[src/rtl/compute_unit_pkg.sv]
// Shared definitions for the compute unit: opcodes, flag bit positions, width helpers.
// No logic; pure constants and constant functions.
// Used by the ALU and the pipeline top.
package compute_unit_pkg;

   localparam logic [3:0] OP_NOP  = 4'h0;
   localparam logic [3:0] OP_SHL  = 4'h1;
   localparam logic [3:0] OP_SHR  = 4'h2;
   localparam logic [3:0] OP_MOV  = 4'h3;
   localparam logic [3:0] OP_LOAD = 4'h9;
   localparam logic [3:0] OP_ADD  = 4'hA;
   localparam logic [3:0] OP_SUB  = 4'hB;
   localparam logic [3:0] OP_AND  = 4'hC;
   localparam logic [3:0] OP_OR   = 4'hD;
   localparam logic [3:0] OP_NOT  = 4'hE;
   localparam logic [3:0] OP_XOR  = 4'hF;

   // out_flags = {illegal, negative, carry, zero}
   localparam int FLAG_ZERO  = 0;
   localparam int FLAG_CARRY = 1;
   localparam int FLAG_NEG   = 2;
   localparam int FLAG_ILL   = 3;

   // Register-index width for a power-of-two register count.
   function automatic int ra_width(input int num_regs);
      return $clog2(num_regs);
   endfunction

   // Opcode + target + payload, payload wide enough for an immediate or two source indices.
   function automatic int instr_width(input int data_w, input int ra_w);
      return 4 + ra_w + ((data_w > 2 * ra_w) ? data_w : 2 * ra_w);
   endfunction

endpackage

[src/rtl/compute_unit_pipe_alu.sv]
// Combinational ALU: op, operands and immediate in; result, carry, illegal and write-enable out.
// Latency: zero (purely combinational).
// Backpressure: none; the pipeline decides when the result is consumed.
module cu_alu
   import compute_unit_pkg::*;
#(
   parameter int DATA_W = 8
) (
   input  logic [3:0]        op,
   input  logic [DATA_W-1:0] a,
   input  logic [DATA_W-1:0] b,
   input  logic [DATA_W-1:0] imm,
   output logic [DATA_W-1:0] result,
   output logic              carry,
   output logic              illegal,
   output logic              wb
);

   localparam int SH_W = $clog2(DATA_W);

   logic [SH_W-1:0] amt;
   logic [DATA_W:0] shl_ext;
   logic [DATA_W:0] shr_ext;
   logic [DATA_W:0] add_ext;
   logic [DATA_W:0] sub_ext;

   // Extended shifts leave the last bit shifted out in the spare bit position;
   // the extended subtract leaves the borrow in the top bit.
   assign amt     = b[SH_W-1:0];
   assign shl_ext = {1'b0, a} << amt;
   assign shr_ext = {a, 1'b0} >> amt;
   assign add_ext = {1'b0, a} + {1'b0, b};
   assign sub_ext = {1'b0, a} - {1'b0, b};

   // Opcode decode; NOP and illegal opcodes produce zero and suppress writeback.
   always_comb begin
      result  = '0;
      carry   = 1'b0;
      illegal = 1'b0;
      wb      = 1'b1;
      case (op)
         OP_NOP:  wb = 1'b0;
         OP_SHL:  begin result = shl_ext[DATA_W-1:0]; carry = shl_ext[DATA_W]; end
         OP_SHR:  begin result = shr_ext[DATA_W:1];   carry = shr_ext[0];      end
         OP_MOV:  result = a;
         OP_LOAD: result = imm;
         OP_ADD:  begin result = add_ext[DATA_W-1:0]; carry = add_ext[DATA_W]; end
         OP_SUB:  begin result = sub_ext[DATA_W-1:0]; carry = sub_ext[DATA_W]; end
         OP_AND:  result = a & b;
         OP_OR:   result = a | b;
         OP_XOR:  result = a ^ b;
         OP_NOT:  result = ~a;
         default: begin illegal = 1'b1; wb = 1'b0; end
      endcase
   end

endmodule

[src/rtl/compute_unit_pipe.sv]
// Register file + ALU behind a 2-stage pipeline (S1 latched operands, S2 output register).
// Latency: 2 cycles from accept to out_valid; one instruction per cycle sustained.
// Backpressure: out_valid&!out_ready holds S2; in_ready drops only when S1 is also full.
module compute_unit_pipe
   import compute_unit_pkg::*;
#(
   parameter  int DATA_W   = 8,
   parameter  int NUM_REGS = 16,
   localparam int RA_W     = ra_width(NUM_REGS),
   localparam int INSTR_W  = instr_width(DATA_W, RA_W)
) (
   input  logic               clk,
   input  logic               rst_n,
   input  logic               ena,
   input  logic               in_valid,
   output logic               in_ready,
   input  logic [INSTR_W-1:0] in_instr,
   output logic               out_valid,
   input  logic               out_ready,
   output logic [DATA_W-1:0]  out_data,
   output logic [RA_W-1:0]    out_tgt,
   output logic [3:0]         out_flags
);

   logic [DATA_W-1:0] regs [NUM_REGS];

   logic [3:0]        in_op;
   logic [RA_W-1:0]   in_tgt;
   logic [RA_W-1:0]   in_src0;
   logic [RA_W-1:0]   in_src1;
   logic [DATA_W-1:0] in_imm;

   logic              alive;
   logic              s1_valid;
   logic [3:0]        s1_op;
   logic [RA_W-1:0]   s1_tgt;
   logic [DATA_W-1:0] s1_a;
   logic [DATA_W-1:0] s1_b;
   logic [DATA_W-1:0] s1_imm;

   logic [DATA_W-1:0] alu_res;
   logic              alu_carry;
   logic              alu_ill;
   logic              alu_wb;

   logic              s2_stall;
   logic              s1_adv;
   logic              wb_fire;
   logic              accept;
   logic [DATA_W-1:0] rd_a;
   logic [DATA_W-1:0] rd_b;
   logic [3:0]        nxt_flags;

   assign in_op   = in_instr[INSTR_W-1 -: 4];
   assign in_tgt  = in_instr[INSTR_W-5 -: RA_W];
   assign in_src0 = in_instr[2*RA_W-1 -: RA_W];
   assign in_src1 = in_instr[RA_W-1:0];
   assign in_imm  = in_instr[DATA_W-1:0];

   assign s2_stall = out_valid & ~out_ready;
   assign s1_adv   = ena & s1_valid & ~s2_stall;
   assign wb_fire  = s1_adv & alu_wb;
   assign in_ready = alive & ena & ~(s1_valid & s2_stall);
   assign accept   = in_valid & in_ready;

   cu_alu #(.DATA_W(DATA_W)) u_alu (
      .op      (s1_op),
      .a       (s1_a),
      .b       (s1_b),
      .imm     (s1_imm),
      .result  (alu_res),
      .carry   (alu_carry),
      .illegal (alu_ill),
      .wb      (alu_wb)
   );

   // Operand read; a source matching the register written back at this edge takes the new value.
   always_comb begin
      rd_a = regs[in_src0];
      rd_b = regs[in_src1];
      if (wb_fire && (s1_tgt == in_src0)) rd_a = alu_res;
      if (wb_fire && (s1_tgt == in_src1)) rd_b = alu_res;
   end

   // Flags for the result entering the output register.
   always_comb begin
      nxt_flags             = '0;
      nxt_flags[FLAG_ZERO]  = (alu_res == '0);
      nxt_flags[FLAG_CARRY] = alu_carry;
      nxt_flags[FLAG_NEG]   = alu_res[DATA_W-1];
      nxt_flags[FLAG_ILL]   = alu_ill;
   end

   // Holds in_ready low until the first edge after reset release.
   always_ff @(posedge clk or negedge rst_n) begin
      if (!rst_n) alive <= 1'b0;
      else        alive <= 1'b1;
   end

   // Register file; written only as the result moves into the output register.
   always_ff @(posedge clk or negedge rst_n) begin
      if (!rst_n) begin
         for (int i = 0; i < NUM_REGS; i++) regs[i] <= '0;
      end else if (wb_fire) begin
         regs[s1_tgt] <= alu_res;
      end
   end

   // S1: latch decoded instruction and operands on accept, empty when it advances.
   always_ff @(posedge clk or negedge rst_n) begin
      if (!rst_n) begin
         s1_valid <= 1'b0;
         s1_op    <= '0;
         s1_tgt   <= '0;
         s1_a     <= '0;
         s1_b     <= '0;
         s1_imm   <= '0;
      end else if (accept) begin
         s1_valid <= 1'b1;
         s1_op    <= in_op;
         s1_tgt   <= in_tgt;
         s1_a     <= rd_a;
         s1_b     <= rd_b;
         s1_imm   <= in_imm;
      end else if (s1_adv) begin
         s1_valid <= 1'b0;
      end
   end

   // S2: output register, frozen while the consumer stalls or ena is low.
   always_ff @(posedge clk or negedge rst_n) begin
      if (!rst_n) begin
         out_valid <= 1'b0;
         out_data  <= '0;
         out_tgt   <= '0;
         out_flags <= '0;
      end else if (ena && !s2_stall) begin
         out_valid <= s1_valid;
         if (s1_valid) begin
            out_data  <= alu_res;
            out_tgt   <= s1_tgt;
            out_flags <= nxt_flags;
         end
      end
   end

endmodule

[config.mk]
export PLATFORM = asap7
export DESIGN_NAME = compute_unit_pipe
export DESIGN_NICKNAME = d
export VERILOG_FILES = /design/src/rtl/compute_unit_pkg.sv /design/src/rtl/compute_unit_pipe_alu.sv /design/src/rtl/compute_unit_pipe.sv
export SDC_FILE = /design/constraint.sdc
export NUM_CORES = 1
export LEC_CHECK = 0
export BUFFER_PORTS_ARGS = -buffer_cell BUFx3_ASAP7_75t_R
export CORE_MARGIN = 1
export CORE_UTILIZATION = 53
export CORNER = TC
export CTS_CLUSTER_SIZE = 24
export DETAILED_ROUTE_END_ITERATION = 6
export GPL_TIMING_DRIVEN = 0
export PLACE_DENSITY = 0.8
export RECOVER_POWER = 50
export SYNTH_ARGS = -nofsm -noshare
export SYNTH_HDL_FRONTEND = slang
export SYNTH_SLANG_ARGS = --single-unit
[constraint.sdc]
# times in ps, capacitances in fF
create_clock -name clk -period 520 [get_ports clk]
set_input_delay 52 -clock clk [delete_from_list [all_inputs] [get_ports clk]]
set_output_delay 52 -clock clk [all_outputs]
set_load 3 [all_outputs]
; ---- After elaboration in Yosys (flattened, before gate mapping)
; Cells that the tools add are included.
[totals]
mem_bits_rw = 0
regBits = 179
mem_count = 0
elab_cells = 93
mem_bits_ro = 0
input_bits = 21
latch_bits = 0
[op_classes]
bitwise_logic = 18
div_mod_pow = 0
n_lt_le_gt_ge = 4
reduce_logical = 11
n_eq_ne = 12
add_sub_neg = 2
n_mul = 0
n_mux = 17
n_shift = 2
[op_table]
columns = operator, count
row1 = bitwise mux 128 bit, 1
row2 = one-hot mux 8 bit (10 select lines), 1
row3 = binary-select mux 8 bit (select 4 bit), 2
row4 = two-way mux 8 bit, 7
row5 = demux 8 bit (select 4 bit), 1
row6 = equality test 4 bit (second input constant), 7
row7 = >= comparator 5 bit (second input constant), 3
row8 = inverter 4 -> 5 bit, 3
row9 = OR reduction 11 bit, 1
row10 = OR reduction 10 bit, 1
row11 = adder 8 x 8 -> 9 bit, 1
row12 = << shifter 8 x 3 -> 9 bit, 1
row13 = right shift 9 x 3 -> 9 bit, 1
row14 = subtractor 8 x 8 -> 9 bit, 1
row15 = bitwise AND 1 bit, 8
row16 = bitwise AND 8 bit, 1
row17 = equality test 4 x 2 -> 1 bit (second input constant), 2
row18 = equality test 4 bit, 2
row19 = zero test 8 bit, 1
row20 = inverter 8 bit, 1
row21 = OR 8 bit, 1
row22 = bitwise XOR 8 bit, 1
row23 = < comparator 5 x 1 -> 1 bit (second input constant), 1
row24 = equality test 4 x 1 -> 1 bit (second input constant), 1
row25 = other kinds (8), 16

; ---- Logic depth before layout (Yosys ltp)
; Gate-level depths: netlist of run 1.
[depth]
ltp_word = 7
depth_mapped = 14
ltp_nobuf = 11

; ---- By module
; Synthesis of run 1 repeated with hierarchy kept, for this count alone.
[unflattened]
cells_unflattened = 1442
area_unflattened_um2 = 185.297
[by_module_without_submodules]
columns = module, instances, cells_per_inst, seq_area_each_um2, area_each_um2
row1 = compute_unit_pipe, 1, 1150, 67.476, 155.744
row2 = cu_alu, 1, 292, 0.000, 29.554

; ---- Worst setup path before layout of run 1
; No wires, ideal clock.
[synth_timing]
path_type = reg-to-reg
from = reg s1_b[1]
to = reg regs[111] in the netlist's numbering
arrival_time_ps = 425.5
period_less_slack_ps = 444.5
stages_incl_launch_ff = 15
required_ps = 501.0
path_buffers = 3
setup_slack_ps = 75.5
path_cell_list = DFFASRHQNx1 -> BUFx6f -> INVx4 -> BUFx6f -> FAx1 -> INVx1 -> FAx1 -> MAJx2 -> OA221x2 -> OR3x1 -> AO21x1 -> AND3x4 -> NAND2x2 -> BUFx4f -> OA21x2
[synth_via]
elab_chain_cells = 3
elab_cells_between_ends = 6
cone_classes = add/sub: 2 / shift: 2 / mux: 2
[synth_lines]
columns = item, line
row1 = start: declaration, compute_unit_pipe.sv:38  ; logic [DATA_W-1:0] s1_b;
row2 = start signal: assignment, compute_unit_pipe.sv:123  ; s1_b <= rd_b;
row3 = subtractor 8 x 8 -> 9 bit (tied with other cells), compute_unit_pipe_alu.sv:33  ; assign sub_ext = {1'b0, a} - {1'b0, b};
row4 = one-hot mux 8 bit (10 select lines) *, compute_unit_pipe_alu.sv:41  ; case (op)
row5 = bitwise mux 128 bit *, compute_unit_pipe.sv:105  ; regs[s1_tgt] <= alu_res;
row6 = end signal: indexed assignment, compute_unit_pipe.sv:105
row7 = end: declaration, compute_unit_pipe.sv:25  ; logic [DATA_W-1:0] regs [NUM_REGS];
; Mark *: on every way between the ends. The rest lies on a longest branch, timed or not.
; A chain may end at the register's enable or synchronous reset.

; ---- Final worst setup path of run 1
[layout_timing]
from = reg s1_b[1]
to = reg regs[7] in the netlist's numbering
; Same word-level chain as after synthesis.

==> results of run 1 <==
==> layout by cell type, fill, tap and decap left out, types with 18 or more instances in the layout <==
| cell | count |
|---|---|
| AND2x2 | 34 |
| NAND2x1 | 257 |
| OR2x2 | 25 |
| TIEHIx1 | 179 |
| INVx1 | 101 |
| BUFx10 | 18 |
| BUFx3 | 68 |
| AO21x1 | 97 |
| BUFx6f | 24 |
| OAI21x1 | 31 |
| OR3x1 | 78 |
| NOR2x1 | 44 |
| OA211x2 | 150 |
| BUFx2 | 96 |
| OA21x2 | 172 |
| DFFASRHQNx1 | 178 |
==> repair_timing <==
action                                  4_1_cts  5_1_grt
endpoints found under the hold margin        51        0
endpoints found under the setup margin        0        0
resized for setup                             0        0
hold buffers                                 22        0
setup buffers                                 0        0
==> per-stage QoR <==
| stage | worst slack (ps) | total power [W] | utilization, % | hold slack (ps) |
|---|---|---|---|---|
| floorplan | 75.5 | 0.00159 | - | 30.8 |
| global placement | 25.5 | 0.00177 | 57.8 | 70.6 |
| detailed placement | 24.2 | 0.00179 | 58.0 | 69.9 |
| CTS | 19.0 | 0.00213 | 60.1 | 0.178 |
| global route | 0.196 | 0.00220 | 59.9 | 0.468 |
| finish | 9.87 | 0.00215 | 59.9 | 5.14 |
==> kinds of logic after synthesis <==
group / synth area share (%)
AO/OA/AOI/OAI: 28.2
XOR/XNOR: 1.42
adder cells (fa/ha/maj): 0.999
buffers and inverters: 9.12
flip-flops: 35.0
other: 0.0227
AND/OR/NAND/NOR: 25.2
==> power by group through the flow <==
stage	logic, W	clock network, W	registers [W]
6_report	0.00105	0.000347	0.000751
5_1_grt	0.00108	0.000361	0.000758
4_1_cts	0.00104	0.000349	0.000749
3_5_place_dp	0.00103	0	0.000757
3_3_place_gp	0.00102	0	0.000757
2_1_floorplan	0.000864	0	0.000729
==> per-layer routing <==
metal / vias up / share of wire (%)
M4: 212 / 15
M2: 8718 / 31
M5: 6 / 4.4
M3: 1646 / 50
M1: 5447 / -
M7: - / 0.019
M6: 4 / 0
==> worst min-delay path by stage <==
stage / start / endpoint / depth (start not counted) / slack, ps
detailed placement: rst_n / regs[11] / 1 / 70
floorplan: rst_n / alive / 0 / 31
CTS: out_ready / s1_valid / 3 / 0.2
finish: out_ready / s1_valid / 3 / 5
global route: out_ready / s1_valid / 3 / 0.5
global placement: regs[38] / regs[38] / 2 / 71
==> critical path: stages, from the launching register on <==
cell,delay (ps)
DFFASRHQNx1,75
BUFx6f,32
INVx4,14
BUFx6f,23
FAx1,29
INVx1,22
FAx1,32
MAJx2,39
OA221x2,36
OR3x1,30
AO21x1,28
AND3x4,33
NAND2x2,23
BUFx4f,34
OA21x2,27
==> flip-flops by register name (all words and copies together), names as in the netlist <==
name	count
s1_a	8
out_data	7
s1_imm	8
s1_valid	1
out_flags	4
s1_tgt	4
s1_b	8
out_tgt	4
alive	1
regs	128
out_valid	1
s1_op	4
==> layout make-up <==
| type | count | area (sq um) | area share, % |
|---|---|---|---|
| Inverter | 108 | 4.91 | 2.28 |
| Buffer | 138 | 12.7 | 5.88 |
| Tie cell | 179 | 7.83 | 3.64 |
| Clock inverter | 10 | 1.68 | 0.779 |
| Tap cell | 140 | 4.08 | 1.90 |
| Sequential cell | 178 | 67.5 | 31.4 |
| Timing Repair Buffer | 59 | 4.83 | 2.24 |
| Multi-Input combinational cell | 1047 | 107 | 49.9 |
| Clock buffer | 22 | 4.30 | 2.00 |
==> results.md, run 1 <==
* Synth area leader: DFFASRHQNx1
* Routed len/inst at 2.83 um
* Top cells by count, synth: NAND2x1, DFFASRHQNx1, OA21x2
* DR pass1 iterations at 5
* Die height at 21.1 um
* Mean area per synthesized cell at 0.131 sq um
* Die W at 21.1 um
* Final hold viol count at 0
* Worst Max-Slew Pin Slew at 328 ps
* Fillers at 1814
* Outcome: complete, but fails checks
* Placed cell count at 1827
* TNS Setup at 0 ps
* M3 wire length at 2.67 mm
* I/O pin cnt at 39
* Critical Path Source: s1_b[1]
* Cells after Synth at 1472
* M2 usage at 32.8%
* R2R cell count at 14
* TritonCTS clock tree: done
* Highest clock rate at 1960 MHz
* Routed Antenna Nets at 0
* Flop pwr share at 35.0%
* Clock Power Share at 16.2%
* DIE AREA at 444 sq um
* Final setup violation count at 0
* Fraction of registers with async set/reset at 100%
* FF-to-FF Start: s1_b[1]
* Crit path DAT at 581 ps
* Num rows at 70
* Via density at 8.52
* Drt initial violations at 498
* Placer congestion estimate at 0.690
* CP endpoint kind: flop
* End of the critical path: regs[7]
* Clk sinks at 178
* Synth area leaders: DFFASRHQNx1, NAND2x1, OA21x2
* Setup crit start kind: flop
* R2r endpoint: regs[7]
* Net switching power at 0.000831 W
* # port buffers at 35
* M2 wire length at 1.63 mm
* Layout Nets at 1752
* Sequential fraction of the synthesis area at 35.0%
* Period utilization at 98.1%
* Worst Hold Class: in -> reg
* Internal power at 0.00132 W
* H-tree Lvls at 4
* Placed Area at 208 sq um
* Post-route cell area at 215 sq um
* Drt drc at 0
* WL M4 at 787 um
* Core footprint at 359 sq um
* Pleak at 163 nW
* Clock root buffer: BUFx4
* Critical setup path kind: reg -> reg
* Unique cell type count in the Yosys netlist at 50
* GR Util M3 at 29.8%
* PwrDens at 9980 nW/um^2
* DP Wirelength at 3.96 mm
* Critical path data required time at 591 ps
* Drt total wl at 5.32 mm
* CTS Buffer Depth at 2
* RSZ-0062 raised after global routing: false
* CTS Buf Count at 17
* Vias at 16.0k
* Rel. slew slack at -2.58%
* Critical path peak fanout at 10
* Share of layout cells above drive strength 1 at 39.1%
* Largest net degree at the start of global routing at 70
* Most common cell in the netlist: NAND2x1
* Violated checks: slew limit
* Most Used Layer, Global Route: M2
* Maxcap violations at 0
* GRT Total Usage at 14.4%
* R2R Setup Slk at 10 ps
* Max Slew Vio Count at 39
* Comb power frac at 48.8%
* Non-filler cells, final at 1881
* Vias in the first global route at 13.6k
* Synth Warn # at 1
* Sw Share at 38.7%
* Register bit total from synthesis at 178
* Clock-pin slew on the worst setup and hold paths at 18 ps
* Starting Density at 53.6%
* Fin crit period at 510 ps
* Global-route wire length before repair at 7.81 mm
* Clock Latency Late Sink at 94 ps
* GRT Residual Overflow at 0
* Synth Flop Type: DFFASRHQNx1
* Area growth, synth to finish at 11.8%
* Share of the synthesized area in the top cell type at 35.0%
* VDD IR max at 0.00289 V
* Worst Skew at 11.1 ps
* M4 Resource Use GR at 3.75%
* ANT cells at 0
* Synth Cell Area at 193 sq um
No activity file was read; power rests on OpenSTA's default activity.
==> inputs of run 2 (changes only) <==
--- a/config.mk
+++ b/config.mk
@@ -7,12 +7,12 @@
 export LEC_CHECK = 0
 export BUFFER_PORTS_ARGS = -buffer_cell BUFx3_ASAP7_75t_R
 export CORE_MARGIN = 1
-export CORE_UTILIZATION = 53
+export CORE_UTILIZATION = 60
 export CORNER = TC
 export CTS_CLUSTER_SIZE = 24
 export DETAILED_ROUTE_END_ITERATION = 6
 export GPL_TIMING_DRIVEN = 0
-export PLACE_DENSITY = 0.8
+export PLACE_DENSITY = 0.87
 export RECOVER_POWER = 50
 export SYNTH_ARGS = -nofsm -noshare
 export SYNTH_HDL_FRONTEND = slang
==> results.md, run 2 (synthesized netlist as in run 1, its figures left out) <==
* Max reg flops at 128 (unchanged)
* Critical path data required time at 589 ps (was 591 ps)
* TNS Setup at 0 ps (unchanged)
* DP Wirelength at 3.98 mm (was 3.96 mm)
* Worst Skew at 8.66 ps (was 11.1 ps)
* Period utilization at 97.9% (was 98.1%)
* Drt total wl at 5.37 mm (was 5.32 mm)
* CTS Hold Bufs at 20 (was 22)
* GRT Residual Overflow at 0 (unchanged)
* Drt drc at 0 (unchanged)
* TritonCTS clock tree: done (unchanged)
* CTS Buf Count at 17 (unchanged)
* Pleak at 163 nW (about the same)
* RSZ-0062 raised after global routing: false (unchanged)
* Final setup violation count at 0 (unchanged)
* Rel. slew slack at 11.3% (was -2.58%)
* Layout Nets at 1753 (was 1752)
* Core footprint at 319 sq um (was 359 sq um)
* Setup crit start kind: flop (unchanged)
* H-tree Lvls at 4 (unchanged)
* Top reg by flops: regs (unchanged)
* Cell chain of the critical path: BUFx6f, INVx4, BUFx6f, FAx1, INVx1, FAx1, MAJx2, OA221x2, OR3x1, AO21x1, AND3x4, NAND2x2, BUFx4f, OA21x2 (unchanged)
* Num rows at 66 (was 70)
* Post-CTS Resized at 0 (unchanged)
* Vias in the first global route at 14.0k (was 13.6k)
* R2R Setup Slk at 11 ps (was 10 ps)
* Most common cell after layout, fill and taps aside: NAND2x1 (unchanged)
* Worst Hold Class: in -> reg (unchanged)
* Non-filler cells, final at 1874 (was 1881)
* Total power at 0.00215 W (about the same)
* Placer congestion estimate at 0.703 (was 0.690)
* Critical path peak fanout at 10 (unchanged)
* Via density at 8.63 (was 8.52)
* Drt initial violations at 510 (was 498)
* Outcome: completed (was complete, but fails checks)
* Placed cell count at 1820 (was 1827)
* Routed len/inst at 2.86 um (was 2.83 um)
* Crit path DAT at 578 ps (was 581 ps)
* Routed Antenna Nets at 0 (unchanged)
* CTS Buffer Depth at 2 (unchanged)
* Largest net degree at the start of global routing at 56 (was 70)
* Max Slew Vio Count at 0 (was 39)
* Commonest non-fill, non-tap cells in the layout: NAND2x1, TIEHIx1, DFFASRHQNx1 (unchanged)
* Final hold viol count at 0 (unchanged)
* Critical Path Max Stage Delay at 77 ps (was 75 ps)
* Die height at 19.9 um (was 21.1 um)
* Maxcap violations at 0 (unchanged)
* Fin crit period at 509 ps (was 510 ps)
* Clock-pin slew on the worst setup and hold paths at 24 ps (was 18 ps)
* GRT Total Usage at 16.3% (was 14.4%)
* Vias at 16.2k (was 16.0k)
* Area growth, synth to finish at 11.5% (was 11.8%)
* Post-CTS setup buffers at 0 (unchanged)
* # port buffers at 35 (unchanged)
* Die W at 19.9 um (was 21.1 um)
* Global-route wire length before repair at 7.90 mm (was 7.81 mm)
* Highest clock rate at 1960 MHz (about the same)
* PwrDens at 10000 nW/um^2 (was 9980 nW/um^2)
* DR pass1 iterations at 4 (was 5)
* I/O pin cnt at 39 (unchanged)
* Starting Density at 60.5% (was 53.6%)
* Share of layout cells above drive strength 1 at 39.1% (about the same)
* CP max-delay cell: DFFASRHQNx1 (unchanged)
* DIE AREA at 397 sq um (was 444 sq um)
* Clock root buffer: BUFx4 (unchanged)
* Clk sinks at 178 (unchanged)
* Worst Max-Slew Pin Slew at 284 ps (was 328 ps)
* VDD IR max at 0.00372 V (was 0.00289 V)
* Post-Route Utilization at 67.4% (was 59.9%)
* CP endpoint kind: flop (unchanged)
* Clock Latency Late Sink at 91 ps (was 94 ps)
* Critical setup path kind: reg -> reg (unchanged)
* ANT cells at 0 (unchanged)
## run 2: cell count changes in the layout (fill, tap and decap cells not counted), sizes merged
cell	previous run	this run
CKINVDC	3	2
INV	115	120
BUF	219	216
## run 2: worst paths after layout
check,start,end,depth (start not counted)
worst max-delay path,s1_b[1],regs[7],14
worst min-delay path,in_instr[12],s1_op[0],4
worst max register to register,s1_b[1],regs[7],14
worst min register to register,regs[56],regs[56],2
max in group asynchronous,rst_n,out_tgt[1],5
min in group asynchronous,rst_n,regs[101],4
## run 2: routing by layer
metal	track usage, %	up-vias	routed length [um]
M1	-	5450	-
M2	34.5	8732	1500
M3	35.5	1769	2770
M4	4.51	211	846
M5	4.98	6	252
M6	0	0	5
M7	0	-	0
## run 2: per-stage QoR
stage | hold slack, ps | instance area, sq um | setup WS (ps)
6_report | 11.7 | 215 | 10.7
5_1_grt | 8.29 | 215 | 0.951
2_1_floorplan | 30.8 | 200 | 75.5
4_1_cts | 1.14 | 216 | 17.9
3_3_place_gp | 70.1 | 207 | 26.1
3_5_place_dp | 64.7 | 209 | 24.3
## run 2: area by class of cell
cell class	count	area, sq um
buffer	138	12.7
clock inverter	14	2.11
timing repair buffer	60	4.90
multi-input combinational	1047	107
tie	179	7.83
clock buffer	18	3.54
sequential	178	67.5
tap	132	3.85
fill	1575	104
inverter	108	4.91
## run 2: report_power, final
group / leakage [nW] / switching, W / internal, W
Sequential: 33.4 / 0.000145 / 0.000605
Clock: 7.51 / 0.000184 / 0.000161
Combinational: 122 / 0.000526 / 0.000529
## run 2: critical path: cells and delay by family (launching register included)
family	cells	cell delay, ps
and+or+nand+nor	3	86
adders and majority gates	3	97
AOI/OAI and AO/OA	3	90
buffers and inverters	5	126
DFF	1	77
==> inputs of run 3 (changes only) <==
--- a/config.mk
+++ b/config.mk
@@ -11,7 +11,6 @@
 export CORNER = TC
 export CTS_CLUSTER_SIZE = 24
 export DETAILED_ROUTE_END_ITERATION = 6
-export GPL_TIMING_DRIVEN = 0
 export PLACE_DENSITY = 0.87
 export RECOVER_POWER = 50
 export SYNTH_ARGS = -nofsm -noshare
==> results.md, run 3 (synthesized netlist as in run 1, its figures left out) <==
* Outcome: complete, but fails checks (was completed)
* Violated checks: capacitance limit, slew limit
* GRT Residual Overflow at 0 (unchanged)
* Routed Antenna Nets at 0 (unchanged)
* Rel. slew slack at -65.9% (was 11.3%)
* CP endpoint kind: flop (unchanged)
* Critical path peak fanout at 17 (was 10)
* Most common cell after layout, fill and taps aside: NAND2x1 (unchanged)
* Critical path data required time at 600 ps (was 589 ps)
* Share of layout cells above drive strength 1 at 35.1% (was 39.1%)
* Post-route cell area at 205 sq um (was 215 sq um)
* Highest clock rate at 2270 MHz (was 1960 MHz)
* Largest net degree at the start of global routing at 106 (was 56)
* ANT cells at 0 (unchanged)
* GRT Total Usage at 14.2% (was 16.3%)
* Num rows at 66 (unchanged)
* Largest delay share family, worst path: simple AND/OR/NAND/NOR gates (was buffers and inverters)
* Pleak at 148 nW (was 163 nW)
* Clock-pin slew on the worst setup and hold paths at 18 ps (was 24 ps)
* Cell chain of the critical path: NOR2x1, FAx1, INVx1, FAx1, MAJx2, OA21x2, OR3x1, AND5x1, NAND2x1, OR3x2, OA21x2 (was BUFx6f, INVx4, BUFx6f, FAx1, INVx1, FAx1, MAJx2, OA221x2, OR3x1, AO21x1, AND3x4, NAND2x2, BUFx4f, OA21x2)
* Worst Skew at 8.94 ps (was 8.66 ps)
* Max Slew Vio Count at 106 (was 0)
* CP max-delay cell: DFFASRHQNx1 (unchanged)
* Crit path DAT at 521 ps (was 578 ps)
* Die W at 19.9 um (unchanged)
* Critical setup path kind: reg -> reg (unchanged)
* Vias at 15.1k (was 16.2k)
* Worst Hold Class: in -> reg (unchanged)
* Starting Density at 60.5% (unchanged)
* Max reg flops at 128 (unchanged)
* Die height at 19.9 um (unchanged)
* Clock root buffer: BUFx4 (unchanged)
* Commonest non-fill, non-tap cells in the layout: NAND2x1, TIEHIx1, DFFASRHQNx1 (unchanged)
* Maxcap violations at 1 (was 0)
* Top reg by flops: regs (unchanged)
* Fin crit period at 440 ps (was 509 ps)
* DP Wirelength at 3.13 mm (was 3.98 mm)
* DIE AREA at 397 sq um (unchanged)
* Layout Nets at 1647 (was 1753)
* Drt initial violations at 485 (was 510)
* Placer congestion estimate at 0.613 (was 0.703)
* Routed len/inst at 2.61 um (was 2.86 um)
* Final setup violation count at 0 (unchanged)
* Worst Max-Slew Pin Slew at 531 ps (was 284 ps)
* H-tree Lvls at 4 (unchanged)
* Core footprint at 319 sq um (unchanged)
* Post-CTS Resized at 0 (unchanged)
* PwrDens at 9990 nW/um^2 (was 10000 nW/um^2)
* Setup crit start kind: flop (unchanged)
* RSZ-0062 raised after global routing: false (unchanged)
* Placed Area at 198 sq um (was 209 sq um)
* # port buffers at 38 (was 35)
* VDD IR max at 0.00331 V (was 0.00372 V)
* Clock Latency Late Sink at 91 ps (about the same)
* DR pass1 iterations at 6 (was 4)
* Drt total wl at 4.62 mm (was 5.37 mm)
* Vias in the first global route at 13.0k (was 14.0k)
* Sum of buffers and inverters on the critical path at 1 (was 5)
* Final hold viol count at 0 (unchanged)
* Global-route wire length before repair at 7.04 mm (was 7.90 mm)
* Via density at 8.57 (was 8.63)
* TritonCTS clock tree: done (unchanged)
* Critical Path Max Stage Delay at 69 ps (was 77 ps)
* Min Hold Slack at 5.94 ps (was 11.7 ps)
* Period utilization at 84.7% (was 97.9%)
* TNS Setup at 0 ps (unchanged)
* I/O pin cnt at 39 (unchanged)
* CTS Buf Count at 17 (unchanged)
* Area growth, synth to finish at 6.60% (was 11.5%)
* CTS Buffer Depth at 2 (unchanged)
* Drt drc at 0 (unchanged)
* Clk sinks at 178 (unchanged)
## run 3: cell count changes in the layout (fill, tap and decap cells not counted), moves of 2 or more
cell          before  now
CKINVDCx5p33       1    3
INVx6              4    2
BUFx3             68   58
BUFx2             97   29
BUFx6f            24    6
INVx8              4    0
BUFx4f             8    0
## run 3: area by class of cell
type	instances	area, sq um
clock inverters	11	1.75
clock buffers	21	3.99
fillers	1559	113
repair buffers	92	7.99
tie cells	179	7.83
inverters	108	4.91
well taps	132	3.85
multi-input cells	1047	107
flip-flops and latches	178	67.5
## run 3: repair_timing
action                     CTS  global route
setup buffers                0             0
setup endpoints to repair    0             0
hold buffers                22             0
hold endpoints to repair    83             0
## run 3: metrics by stage
stage	setup slack (ps)	power (W)	std cells	util (%)
3_3_place_gp	93.6	0.00168	1714	62.2
4_1_cts	87.4	0.00204	1768	64.5
2_1_floorplan	75.5	0.00159	1650	-
6_report	79.7	0.00205	1768	64.4
3_5_place_dp	90.1	0.00170	1714	62.2
5_1_grt	68.2	0.00210	1768	64.4
## run 3: path summary, 6_finish.rpt
kind | depth (start not counted) | from | slack [ps] | to
setup reg to reg | 11 | s1_b[0] | 80 | out_data[5]
setup / recovery | 11 | s1_b[0] | 80 | out_data[5]
min in group asynchronous | 3 | rst_n | 39 | regs[35]
hold reg to reg | 2 | regs[45] | 70 | regs[45]
hold / removal | 3 | out_ready | 6 | s1_valid
max in group asynchronous | 4 | rst_n | 170 | s1_b[1]
## run 3: where the power goes
part | total (W) | leakage (nW) | internal [W] | switching (W)
clock | 0.000338 | 7.28 | 0.000170 | 0.000168
sequential | 0.000762 | 33.4 | 0.000607 | 0.000156
combinational | 0.000951 | 107 | 0.000488 | 0.000463
total | 0.00205 | 148 | 0.00126 | 0.000786
## run 3: worst register-to-register path: stages (launching register included)
cell,delay (ps)
DFFASRHQNx1,69
NOR2x1,29
FAx1,36
INVx1,20
FAx1,37
MAJx2,36
OA21x2,25
OR3x1,17
AND5x1,45
NAND2x1,15
OR3x2,58
OA21x2,48
## run 3: layer usage
metal / GRT usage, % / wire (um) / up-vias
M3: 29.4 / 2360 / 1525
M2: 33.0 / 1370 / 8244
M4: 3.55 / 749 / 138
M5: 3.40 / 137 / 2
M6: 0 / 3 / 0
M1: - / - / 5237
M7: 0 / 0 / -
